### src/rtl/mcx16_feeder.sv
// Operand scheduler and product collector for the mcx16 serial multiplier.
// Optional build macro ZERO_BYPASS_EN: zero operand pairs complete in IDLE without using the multiplier.
//
// state | meaning
// IDLE  | waiting for a queued operand pair and a free result slot
// RUN   | mul_start held high, waiting for mul_done or the timeout
// GAP   | one cycle with mul_start low so the multiplier re-arms
module mcx16_feeder #(
   parameter int FIFO_DEPTH  = 4,
   parameter int TIMEOUT_CYC = 24
) (
   input  logic                          clk,
   input  logic                          rst_n,
   input  logic                          in_valid,
   output logic                          in_ready,
   input  logic [15:0]                   in_a,
   input  logic [15:0]                   in_b,
   output logic                          out_valid,
   input  logic                          out_ready,
   output logic [31:0]                   out_prod,
   output logic                          mul_start,
   output logic [15:0]                   mul_ain,
   output logic [15:0]                   mul_bin,
   input  logic [31:0]                   mul_yout,
   input  logic                          mul_done,
   output logic [$clog2(FIFO_DEPTH):0]   fifo_level,
   output logic                          err
);
   localparam int AW = $clog2(FIFO_DEPTH);
   localparam int CW = $clog2(TIMEOUT_CYC + 1);
   localparam logic [AW:0]   LVL_FULL = (AW + 1)'(FIFO_DEPTH);
   localparam logic [CW-1:0] CNT_LAST = CW'(TIMEOUT_CYC - 1);

   typedef enum logic [1:0] {S_IDLE, S_RUN, S_GAP} state_t;

   state_t        r_state, w_state_nxt;
   logic [15:0]   r_fifo_a [FIFO_DEPTH];
   logic [15:0]   r_fifo_b [FIFO_DEPTH];
   logic [AW-1:0] r_wr_ptr, r_rd_ptr;
   logic [AW:0]   r_level;
   logic [CW-1:0] r_cnt;
   logic [31:0]   r_base, r_out_prod;
   logic          r_out_valid, r_mul_start, r_err;
   logic [15:0]   r_mul_ain, r_mul_bin;

   logic w_full, w_empty, w_push, w_pop, w_load, w_bypass, w_done_op, w_timeout;

   assign w_full     = (r_level == LVL_FULL);
   assign w_empty    = (r_level == '0);
   assign w_push     = in_valid && !w_full;
   assign in_ready   = !w_full;
   assign fifo_level = r_level;
   assign out_valid  = r_out_valid;
   assign out_prod   = r_out_prod;
   assign mul_start  = r_mul_start;
   assign mul_ain    = r_mul_ain;
   assign mul_bin    = r_mul_bin;
   assign err        = r_err;

   always_ff @(posedge clk or negedge rst_n) begin
      if (!rst_n) r_state <= S_IDLE;
      else        r_state <= w_state_nxt;
   end

   always_comb begin
      w_state_nxt = r_state;
      w_pop       = 1'b0;
      w_load      = 1'b0;
      w_bypass    = 1'b0;
      w_done_op   = 1'b0;
      w_timeout   = 1'b0;
      case (r_state)
         S_IDLE: begin
            if (!w_empty && !r_out_valid) begin
               w_pop = 1'b1;
`ifdef ZERO_BYPASS_EN
               if (r_fifo_a[r_rd_ptr] == 16'd0 || r_fifo_b[r_rd_ptr] == 16'd0) begin
                  w_bypass = 1'b1;
               end else begin
                  w_load      = 1'b1;
                  w_state_nxt = S_RUN;
               end
`else
               w_load      = 1'b1;
               w_state_nxt = S_RUN;
`endif
            end
         end
         S_RUN: begin
            // A done pulse on the final allowed cycle still wins over the timeout.
            if (mul_done) begin
               w_done_op   = 1'b1;
               w_state_nxt = S_GAP;
            end else if (r_cnt == CNT_LAST) begin
               w_timeout   = 1'b1;
               w_state_nxt = S_GAP;
            end
         end
         S_GAP:   w_state_nxt = S_IDLE;
         default: w_state_nxt = S_IDLE;
      endcase
   end

   always_ff @(posedge clk) begin
      if (w_push) begin
         r_fifo_a[r_wr_ptr] <= in_a;
         r_fifo_b[r_wr_ptr] <= in_b;
      end
   end

   always_ff @(posedge clk or negedge rst_n) begin
      if (!rst_n) begin
         r_wr_ptr <= '0;
         r_rd_ptr <= '0;
         r_level  <= '0;
      end else begin
         if (w_push) r_wr_ptr <= r_wr_ptr + 1'b1;
         if (w_pop)  r_rd_ptr <= r_rd_ptr + 1'b1;
         case ({w_push, w_pop})
            2'b10:   r_level <= r_level + 1'b1;
            2'b01:   r_level <= r_level - 1'b1;
            default: r_level <= r_level;
         endcase
      end
   end

   // The multiplier's yout never clears, so each product is the delta from the value seen at start.
   always_ff @(posedge clk or negedge rst_n) begin
      if (!rst_n) begin
         r_cnt       <= '0;
         r_base      <= '0;
         r_mul_start <= 1'b0;
         r_mul_ain   <= '0;
         r_mul_bin   <= '0;
         r_out_prod  <= '0;
         r_out_valid <= 1'b0;
         r_err       <= 1'b0;
      end else begin
         if (w_load) begin
            r_cnt       <= '0;
            r_base      <= mul_yout;
            r_mul_start <= 1'b1;
            r_mul_ain   <= r_fifo_a[r_rd_ptr];
            r_mul_bin   <= r_fifo_b[r_rd_ptr];
         end else if (r_state == S_RUN) begin
            r_cnt <= r_cnt + 1'b1;
         end
         if (w_done_op || w_timeout) r_mul_start <= 1'b0;
         if (w_timeout) r_err <= 1'b1;
         if (w_done_op) begin
            r_out_prod  <= mul_yout - r_base;
            r_out_valid <= 1'b1;
         end else if (w_bypass) begin
            r_out_prod  <= '0;
            r_out_valid <= 1'b1;
         end else if (r_out_valid && out_ready) begin
            r_out_valid <= 1'b0;
         end
      end
   end
endmodule
### config.mk
export PLATFORM = asap7
export DESIGN_NAME = mcx16_feeder
export DESIGN_NICKNAME = d
export VERILOG_FILES = /design/src/rtl/mcx16_feeder.sv
export SDC_FILE = /design/constraint.sdc
export NUM_CORES = 1
export LEC_CHECK = 0
export BUFFER_PORTS_ARGS = -buffer_cell BUFx2_ASAP7_75t_R
export CORE_MARGIN = 1
export CORE_UTILIZATION = 25
export CORNER = WC
export DETAILED_ROUTE_END_ITERATION = 10
export PLACE_DENSITY = 0.42
export SYNTH_ARGS = -nofsm -noshare
export SYNTH_HDL_FRONTEND = slang
export SYNTH_SLANG_ARGS = --single-unit
export TNS_END_PERCENT = 50
### constraint.sdc
# times in ps, capacitances in fF
create_clock -name clk -period 520 [get_ports clk]
set_input_delay 52 -clock clk [delete_from_list [all_inputs] [get_ports clk]]
set_output_delay 52 -clock clk [all_outputs]
set_load 5 [all_outputs]
==> impl_metrics.ini, run 1 <==
[status]
status = complete, but fails checks
violations = setup timing

[die]
fp.dieH_um = 29.1
rows = 100
ios = 140
core_um2 = 730
die_w_um = 29.1
dieArea_um2 = 846
start_util = 0.251

[route]
antenna_left = 0
route.detailed.drc = 0
wl_per_cell_um = 2.23
wl_um = 4500
avgViaCountPerCell = 6.46
drt_iter0_markers = 323
num_vias = 13009
firstDrtPassIters = 4

[power_and_ir_drop]
p_per_area_mw_per_mm2 = 12800
p_total_w = 0.00284
ir_drop_mv = 4.56
p_leak_nw = 2210

[placed_design]
placed_cells_incl_taps = 1847
portBuffers = 139
pre_cts_slack_ps = -14.0
globalplace.congestion = 0.534
dpl.hpwl_um = 3160

[sta]
fin_crit_sh = 1.00
fin_hold_ws_ps = 7.36
fin_skew_ps = 10.8
hold_viol = 0
worst_slew_pin_slew_ps = 211
rsz0062_at_grt = yes
max_freq_mhz = 1910
fin_crit_ps = 522
setup_viol = 2
slew_viol_final = 0
finalWorstSetupSlack_ps = -2.40
slew_headroom = 0.340

[yosys]
synth_top_area_share = 0.234
seq_area_frac_synth = 0.437
synth_ff_type = DFFHQNx1
synth-seq-cells = 241
yosysTopAreaCell = DFFASRHQNx1
synthArstFlopShare = 0.469
synthTopCellsByArea = DFFASRHQNx1 23%, DFFHQNx1 20%, AO21x1 11%, NOR2x1 8.1%, XOR2x2 3.8%
synth.distinct_cells = 40
syn-cell-area_um2 = 183
syn_area_per_cell_um2 = 0.135
yosysWarnings = 1
synthCells = 1358

[worst_setup_path]
cpMostUsedCell = OA21x2
endpoint_kind = register
r2r_end = out_prod[26]
crit_path_max_fanout = 5
r2r_cells = 9
cp_cell_sequence = INVx2 > FAx1 > MAJx2 > AND4x1 > OA21x2 > OA211x2 > AO221x1 > XOR2x2 > OA21x2
reg2reg_slack_ps = -2
critical_path.startpoint_type = register
crit-reg2reg-launch = r_base[1]
slowest_stage = DFFASRHQNx1
max_stage_delay_ps = 99
path_class = register to register
critical_path_arrival_ps = 613
worstSetupEndpoint = out_prod[26]
required_ps = 611
crit_start = r_base[1]

[min_path]
hold_class = input port to register
min_from = mul_done

[flow_run]
drv_cap = 0

[layout]
final_cell_mix = 320 x BUFx2, 229 x AO21x1, 169 x NOR2x1, 148 x INVx1, 128 x DFFHQNx1
drive_gt1_frac = 0.383
area_growth_pct = 21.1
final_nets = 1823
stdcell_count = 2015
utilization = 0.304
n_fill_cell = 3557
final_common_cell = BUFx2
antenna_cells = 0

[clock_tree]
clockBufferDepth = 3
root_buffer = BUFx8
cts_buffers = 17
cts_tree = built
insertion_delay_ps = 125
cts_htree_levels = 1
path_clk_slew_ps = 22
cts.sinks = 241

[global_routing]
grt_remaining_overflow = 0
grt_pass1_wl_um = 6790
first_global_vias = 11923
grt.total_usage = 0.0623
grt_max_degree = 67
-- metal layers --
metal	track usage	wire, µm
M7	0	0
M6	0	0
M5	0.0130	136
M4	0.0153	252
M3	0.126	2160
M2	0.149	1960
-- cells in the mapped netlist (3+ instances only) --
| cell type | instances |
|---|---|
| AO21x1 | 230 |
| AND4x1 | 6 |
| AO211x2 | 5 |
| AND2x2 | 65 |
| OR4x1 | 6 |
| DFFASRHQNx1 | 113 |
| OR3x1 | 5 |
| XOR2x2 | 44 |
| INVx1 | 149 |
| AOI21x1 | 20 |
| OA211x2 | 59 |
| BUFx2 | 56 |
| OA31x2 | 4 |
| OR2x2 | 34 |
| DFFHQNx1 | 128 |
| NAND2x1 | 56 |
| AOI211x1 | 3 |
| OAI21x1 | 5 |
| OA21x2 | 67 |
| BUFx3 | 15 |
| XNOR2x2 | 15 |
| NOR2x1 | 169 |
| MAJx2 | 10 |
| AND3x1 | 46 |
| AO221x1 | 26 |
-- report_power, final --
part	switching [W]	internal, W	total [W]
combinational	0.000751	0.000772	0.00152
clock	0.000161	0.000188	0.000349
sequential	0.000153	0.000808	0.000961
total	0.00107	0.00177	0.00284
-- critical path, delay by kind of cell, from the launching register on --
kind / cells / cell delay (ps)
flops: 1 / 99
buf+inv: 1 / 26
simple gates: 1 / 30
xor+xnor: 1 / 50
compound gates: 4 / 192
fa+ha+maj: 2 / 91
-- repair_timing --
action / 4_1_cts / 5_1_grt
hold endpoints to repair: 208 / 0
hold buffers: 134 / 0
setup buffers: 2 / 2
pin swaps: 1 / 9
endpoints found under the setup margin: 8 / 15
gates cloned: 0 / 0
-- layout make-up --
class | count | area (µm²) | area share
Tap cell | 251 | 7.32 | 0.0330
Timing Repair Buffer | 335 | 25.4 | 0.115
Clock buffer | 26 | 6.01 | 0.0271
Sequential cell | 241 | 80.2 | 0.361
Tie cell | 113 | 4.94 | 0.0223
Multi-Input combinational cell | 896 | 91.2 | 0.411
Clock inverter | 4 | 0.394 | 0.00177
Inverter | 149 | 6.53 | 0.0294
-- sequential cells by signal, indices dropped and copies added, names as in the netlist --
signal      cells
mul_bin        16
r_fifo_b       64
mul_start       1
r_wr_ptr        2
out_valid       1
r_cnt           5
mul_ain        16
fifo_level      3
r_rd_ptr        2
r_state         2
out_prod       32
err             1
r_fifo_a       64
r_base         32
-- cells by family after synthesis --
logic type	synth area share
simple gates	0.192
buf+inv	0.0650
xor+xnor	0.0516
fa+ha+maj	0.00827
flops	0.437
compound gates	0.245
other cells	0.000239
-- worst min-delay path by stage --
stage | endpoint | slack (ps) | depth (start not counted)
6_report | r_state[0] | 7 | 4
5_1_grt | r_state[0] | 3 | 4
4_1_cts | err | 1 | 4
3_5_place_dp | out_valid | 70 | 2
3_3_place_gp | out_valid | 70 | 2
2_1_floorplan | err | 24 | 0
-- through the flow --
stage               cell area (µm²)  setup TNS, ps
finish                          222          -3.89
global route                    222           -197
CTS                             222          -62.3
detailed placement              205          -55.5
global placement                205          -83.8
floorplan                       188          -22.9
Power figures use the tool's default switching activity.
==> run 2: changes to the inputs <==
- PLACE_DENSITY: 0.42 -> 0.52
==> run 2 against run 1 <==
The run still ends with setup timing unresolved; sequential cell count did not move; highest routed layer unchanged; sequential share of layout area is 0.062 points higher; via count about the same; fmax is 0.45% lower; combinational power about the same; critical endpoint is now out_prod[28]; clock power decreased by 2%; core utilization shrank 0.052 points; critical path type unchanged.
==> impl_metrics.ini, run 2 (synthesis results as in run 1) <==
[placed_design]
post_dp_cell_area_um2 = 205
placed_cells_incl_taps = 1839
dpl.hpwl_um = 2990
globalplace.congestion = 0.572
portBuffers = 139

[sta]
finalWorstSetupSlack_ps = -4.76
fin_crit_sh = 1.01
setup_viol = 6
fin_crit_ps = 525
worst_slew_pin_slew_ps = 171
slew_viol_final = 0
fin_hold_ws_ps = 7.67
max_freq_mhz = 1910
hold_viol = 0
rsz0062_at_grt = yes
slew_headroom = 0.466
setup_tns_ps = -16.8
fin_skew_ps = 10.4

[worst_setup_path]
endpoint_kind = register
critical_path_arrival_ps = 616
critical_path.startpoint_type = register
required_ps = 611
path_class = register to register
max_stage_delay_ps = 90
cp_cell_sequence = NOR2x1 > FAx1 > MAJx2 > AND4x1 > OA21x2 > AO211x2 > AND4x1 > OA21x2 > OA31x2
crit_path_max_fanout = 4
slowest_stage = DFFASRHQNx1

[status]
violations = setup timing
status = complete, but fails checks

[power_and_ir_drop]
ir_drop_mv = 5.52
clkPwrFrac = 0.121
p_switching_w = 0.00107
p_seq_frac = 0.341
p_comb_frac = 0.538
power.share.switching = 0.377
p_leak_nw = 2200
p_per_area_mw_per_mm2 = 12700
power.internal_w = 0.00176

[clock_tree]
clockBufferDepth = 3
cts_htree_levels = 1
cts_buffers = 16
insertion_delay_ps = 125
root_buffer = BUFx8
cts.sinks = 241
path_clk_slew_ps = 22
cts_tree = built

[die]
core_um2 = 730
fp.dieH_um = 29.1
dieArea_um2 = 846
die_w_um = 29.1
start_util = 0.251
ios = 140
rows = 100

[route]
wl_per_cell_um = 2.15
wl_um = 4320
firstDrtPassIters = 4
num_vias = 13004
antenna_left = 0
avgViaCountPerCell = 6.48
route.detailed.drc = 0
drt_iter0_markers = 255

[global_routing]
grt.total_usage = 0.0604
grt_pass1_wl_um = 6670
grt_remaining_overflow = 0
first_global_vias = 12064
grt_max_degree = 64

[flow_run]
drv_cap = 0

[layout]
area_growth_pct = 20.9
multiInputGateArea_um2 = 91.2
drive_gt1_frac = 0.380
final_cell_mix = 300 x BUFx2, 230 x AO21x1, 169 x NOR2x1, 148 x INVx1, 128 x DFFHQNx1
final-seq-area_um2 = 80.2
n_fill_cell = 3436
utilization = 0.303
top_regs = r_fifo_a (64), r_fifo_b (64)
stdcell_count = 2007
final_common_cell = BUFx2
finalInstanceArea_um2 = 222
final_nets = 1816
antenna_cells = 0

[min_path]
hold_class = input port to register
## run 2: routing by layer
layer | GRT usage | vias up | part of all wire | wire length (µm)
M4 | 0.0151 | 92 | 0.064 | 276
M3 | 0.123 | 476 | 0.48 | 2060
M7 | 0 | - | 0 | 0
M6 | 0 | 0 | 0 | 0
M5 | 0.0147 | 0 | 0.037 | 162
M2 | 0.142 | 7246 | 0.42 | 1820
M1 | - | 5190 | - | -
## run 2: final timing paths
path	to	cells after the start	slack [ps]	from
worst max-delay path	out_prod[28]	9	-5	r_base[0]
worst min-delay path	err	4	8	mul_done
worst max register to register	out_prod[28]	9	-5	r_base[0]
worst min register to register	mul_ain[1]	1	84	mul_ain[1]
max in group asynchronous	mul_bin[5]	4	454	rst_n
min in group asynchronous	r_base[30]	4	18	rst_n
## run 2: power groups by stage
stage | Sequential, W | Clock (W) | Combinational, W
after floorplan | 0.000962 | 0 | 0.00127
after global placement | 0.000973 | 0 | 0.00150
after detailed placement | 0.000975 | 0 | 0.00151
after CTS | 0.000964 | 0.000352 | 0.00153
after global routing | 0.000978 | 0.000366 | 0.00161
final | 0.000963 | 0.000343 | 0.00152
## run 2: repair_timing
item / in CTS / in global routing
hold endpoints to repair: 209 / 0
hold buffers: 134 / 0
endpoints found under the setup margin: 9 / 12
pin swaps: 9 / 9
setup buffers: 2 / 4
## run 2: per-stage QoR
step	power [W]	setup slack, ps
after floorplan	0.00223	-18.1
after global placement	0.00248	-25.2
after detailed placement	0.00249	-30.8
after CTS	0.00285	-32.3
after global routing	0.00295	-25.9
final	0.00283	-4.76
## run 2: area by class of cell
class	instances	area share
tap	251	0.0330
sequential	241	0.362
inverter	149	0.0295
multi-input combinational	896	0.412
tie	113	0.0223
clock inverter	8	0.00434
clock buffer	20	0.0246
timing repair buffer	329	0.113
## run 2: worst max-delay path: cells and delay by family (launching register included)
kind / cells / cell delay (ps)
adder cells (fa/ha/maj): 2 / 101
flip-flops: 1 / 90
AND/OR/NAND/NOR: 3 / 131
AO/OA/AOI/OAI: 4 / 167
==> run 3: changes to the inputs <==
- CELL_PAD_IN_SITES_DETAIL_PLACEMENT: not set -> 1
- CELL_PAD_IN_SITES_GLOBAL_PLACEMENT: not set -> 1
- PLACE_DENSITY: 0.52 -> 0.59
- TNS_END_PERCENT: 50 -> 100
==> run 3 against run 2 <==
The run still ends with setup timing unresolved; clock skew about the same; clock power up 3%; non-clock buffer count is 3 lower; final cell count hardly changed; sequential share of layout area barely moved; sequential cell count unchanged; critical path type unchanged; largest cell class unchanged.
==> impl_metrics.ini, run 3 (synthesis results as in run 1) <==
[clock_tree]
path_clk_slew_ps = 21
cts_htree_levels = 1
cts_buffers = 17
cts.sinks = 241
insertion_delay_ps = 125
clockBufferDepth = 3
cts_tree = built
root_buffer = BUFx8

[sta]
max_freq_mhz = 1910
hold_viol = 0
fin_crit_sh = 1.01
fin_crit_ps = 523
fin_skew_ps = 10.4
finalWorstSetupSlack_ps = -2.75
setup_tns_ps = -3.45
setup_viol = 2
slew_headroom = 0.394
slew_viol_final = 0
rsz0062_at_grt = yes
worst_slew_pin_slew_ps = 194

[global_routing]
grt_max_degree = 53
grt_pass1_wl_um = 7000
grt.total_usage = 0.0631
first_global_vias = 12738
grt_remaining_overflow = 0

[layout]
final_nets = 1814
n_fill_cell = 4076
drive_gt1_frac = 0.380
final_common_cell = BUFx2
antenna_cells = 0
final_cell_mix = 297 x BUFx2, 229 x AO21x1, 169 x NOR2x1, 148 x INVx1, 128 x DFFHQNx1
stdcell_count = 2006
multiInputGateArea_um2 = 91.2
top_regs = r_fifo_a (64), r_fifo_b (64)
finalInstanceArea_um2 = 222
utilization = 0.304
final-seq-area_um2 = 80.2
area_growth_pct = 21.0

[route]
avgViaCountPerCell = 6.54
wl_per_cell_um = 2.25
firstDrtPassIters = 4
route.detailed.drc = 0
num_vias = 13111
antenna_left = 0
drt_iter0_markers = 260
wl_um = 4510

[power_and_ir_drop]
p_per_area_mw_per_mm2 = 12800
p_leak_nw = 2210
ir_drop_mv = 4.28

[worst_setup_path]
crit_path_max_fanout = 3
path_class = register to register
critical_path.startpoint_type = register
required_ps = 613
endpoint_kind = register
critical_path_arrival_ps = 616

[die]
core_um2 = 730
ios = 140
fp.dieH_um = 29.1
start_util = 0.251
dieArea_um2 = 846
rows = 100
die_w_um = 29.1

[min_path]
hold_class = input port to register

[placed_design]
globalplace.congestion = 0.557
dpl.hpwl_um = 3150
pre_cts_slack_ps = -29.9
portBuffers = 139
post_dp_cell_area_um2 = 205
placed_cells_incl_taps = 1836

[flow_run]
drv_cap = 0

[status]
violations = setup timing
status = complete, but fails checks
run 3: cell count changes in the layout (fill, tap and decap cells not counted), moves of 2 or more:
| cell | delta |
|---|---|
| BUFx2 | -3 |
| BUFx3 | -2 |
| BUFx5 | -2 |
| BUFx6f | +3 |
| INVx4 | -2 |
run 3: cell type report:
class,count,share of cell area
multi-input combinational,896,0.411
sequential,241,0.361
timing repair buffer,326,0.113
tap,251,0.0330
inverter,149,0.0294
clock buffer,20,0.0251
tie,113,0.0223
clock inverter,10,0.00512
run 3: layer usage:
layer  up-vias  wire length [µm]  share of wire  track usage
M5           0               135          0.030       0.0126
M4          90               233          0.052       0.0132
M6           0                 0              0            0
M3         429              2230           0.49        0.132
M7           -                 0              0            0
M2        7405              1920           0.42        0.148
M1        5187                 -              -            -
run 3: final timing paths:
check | slack (ps) | endpoint | from | depth (start not counted)
max | -3 | out_prod[24] | r_base[0] | 10
min | 8 | err | mul_done | 4
max reg2reg | -3 | out_prod[24] | r_base[0] | 10
min reg2reg | 84 | mul_ain[1] | mul_ain[1] | 1
max in group asynchronous | 440 | mul_ain[9] | rst_n | 4
min in group asynchronous | 16 | mul_bin[3] | rst_n | 4
run 3: worst max-delay path, stage by stage, from the launching register on:
cell         delay (ps)
DFFASRHQNx1          90
NOR2x1               28
FAx1                 47
MAJx2                51
AND4x1               49
OA21x2               42
AO211x2              50
BUFx3                32
AO21x1               35
AO21x1               34
AO31x2               31
run 3: timing repair:
item                                   in CTS  in global routing
pin swaps                                  10                  8
setup buffers                               5                  2
setup endpoints to repair                   8                 11
endpoints found under the hold margin     216                  0
hold buffers                              133                  0
run 3: per-stage QoR:
stage | power (W) | hold slack, ps
detailed placement | 0.00250 | 71.3
global placement | 0.00248 | 69.2
floorplan | 0.00223 | 23.8
CTS | 0.00287 | 3.43
finish | 0.00284 | 8.30
global route | 0.00297 | 3.43
run 3: report_power, final:
part	switching (W)	internal, W
registers	0.000160	0.000808
clock network	0.000169	0.000185
logic	0.000748	0.000772
total	0.00108	0.00176
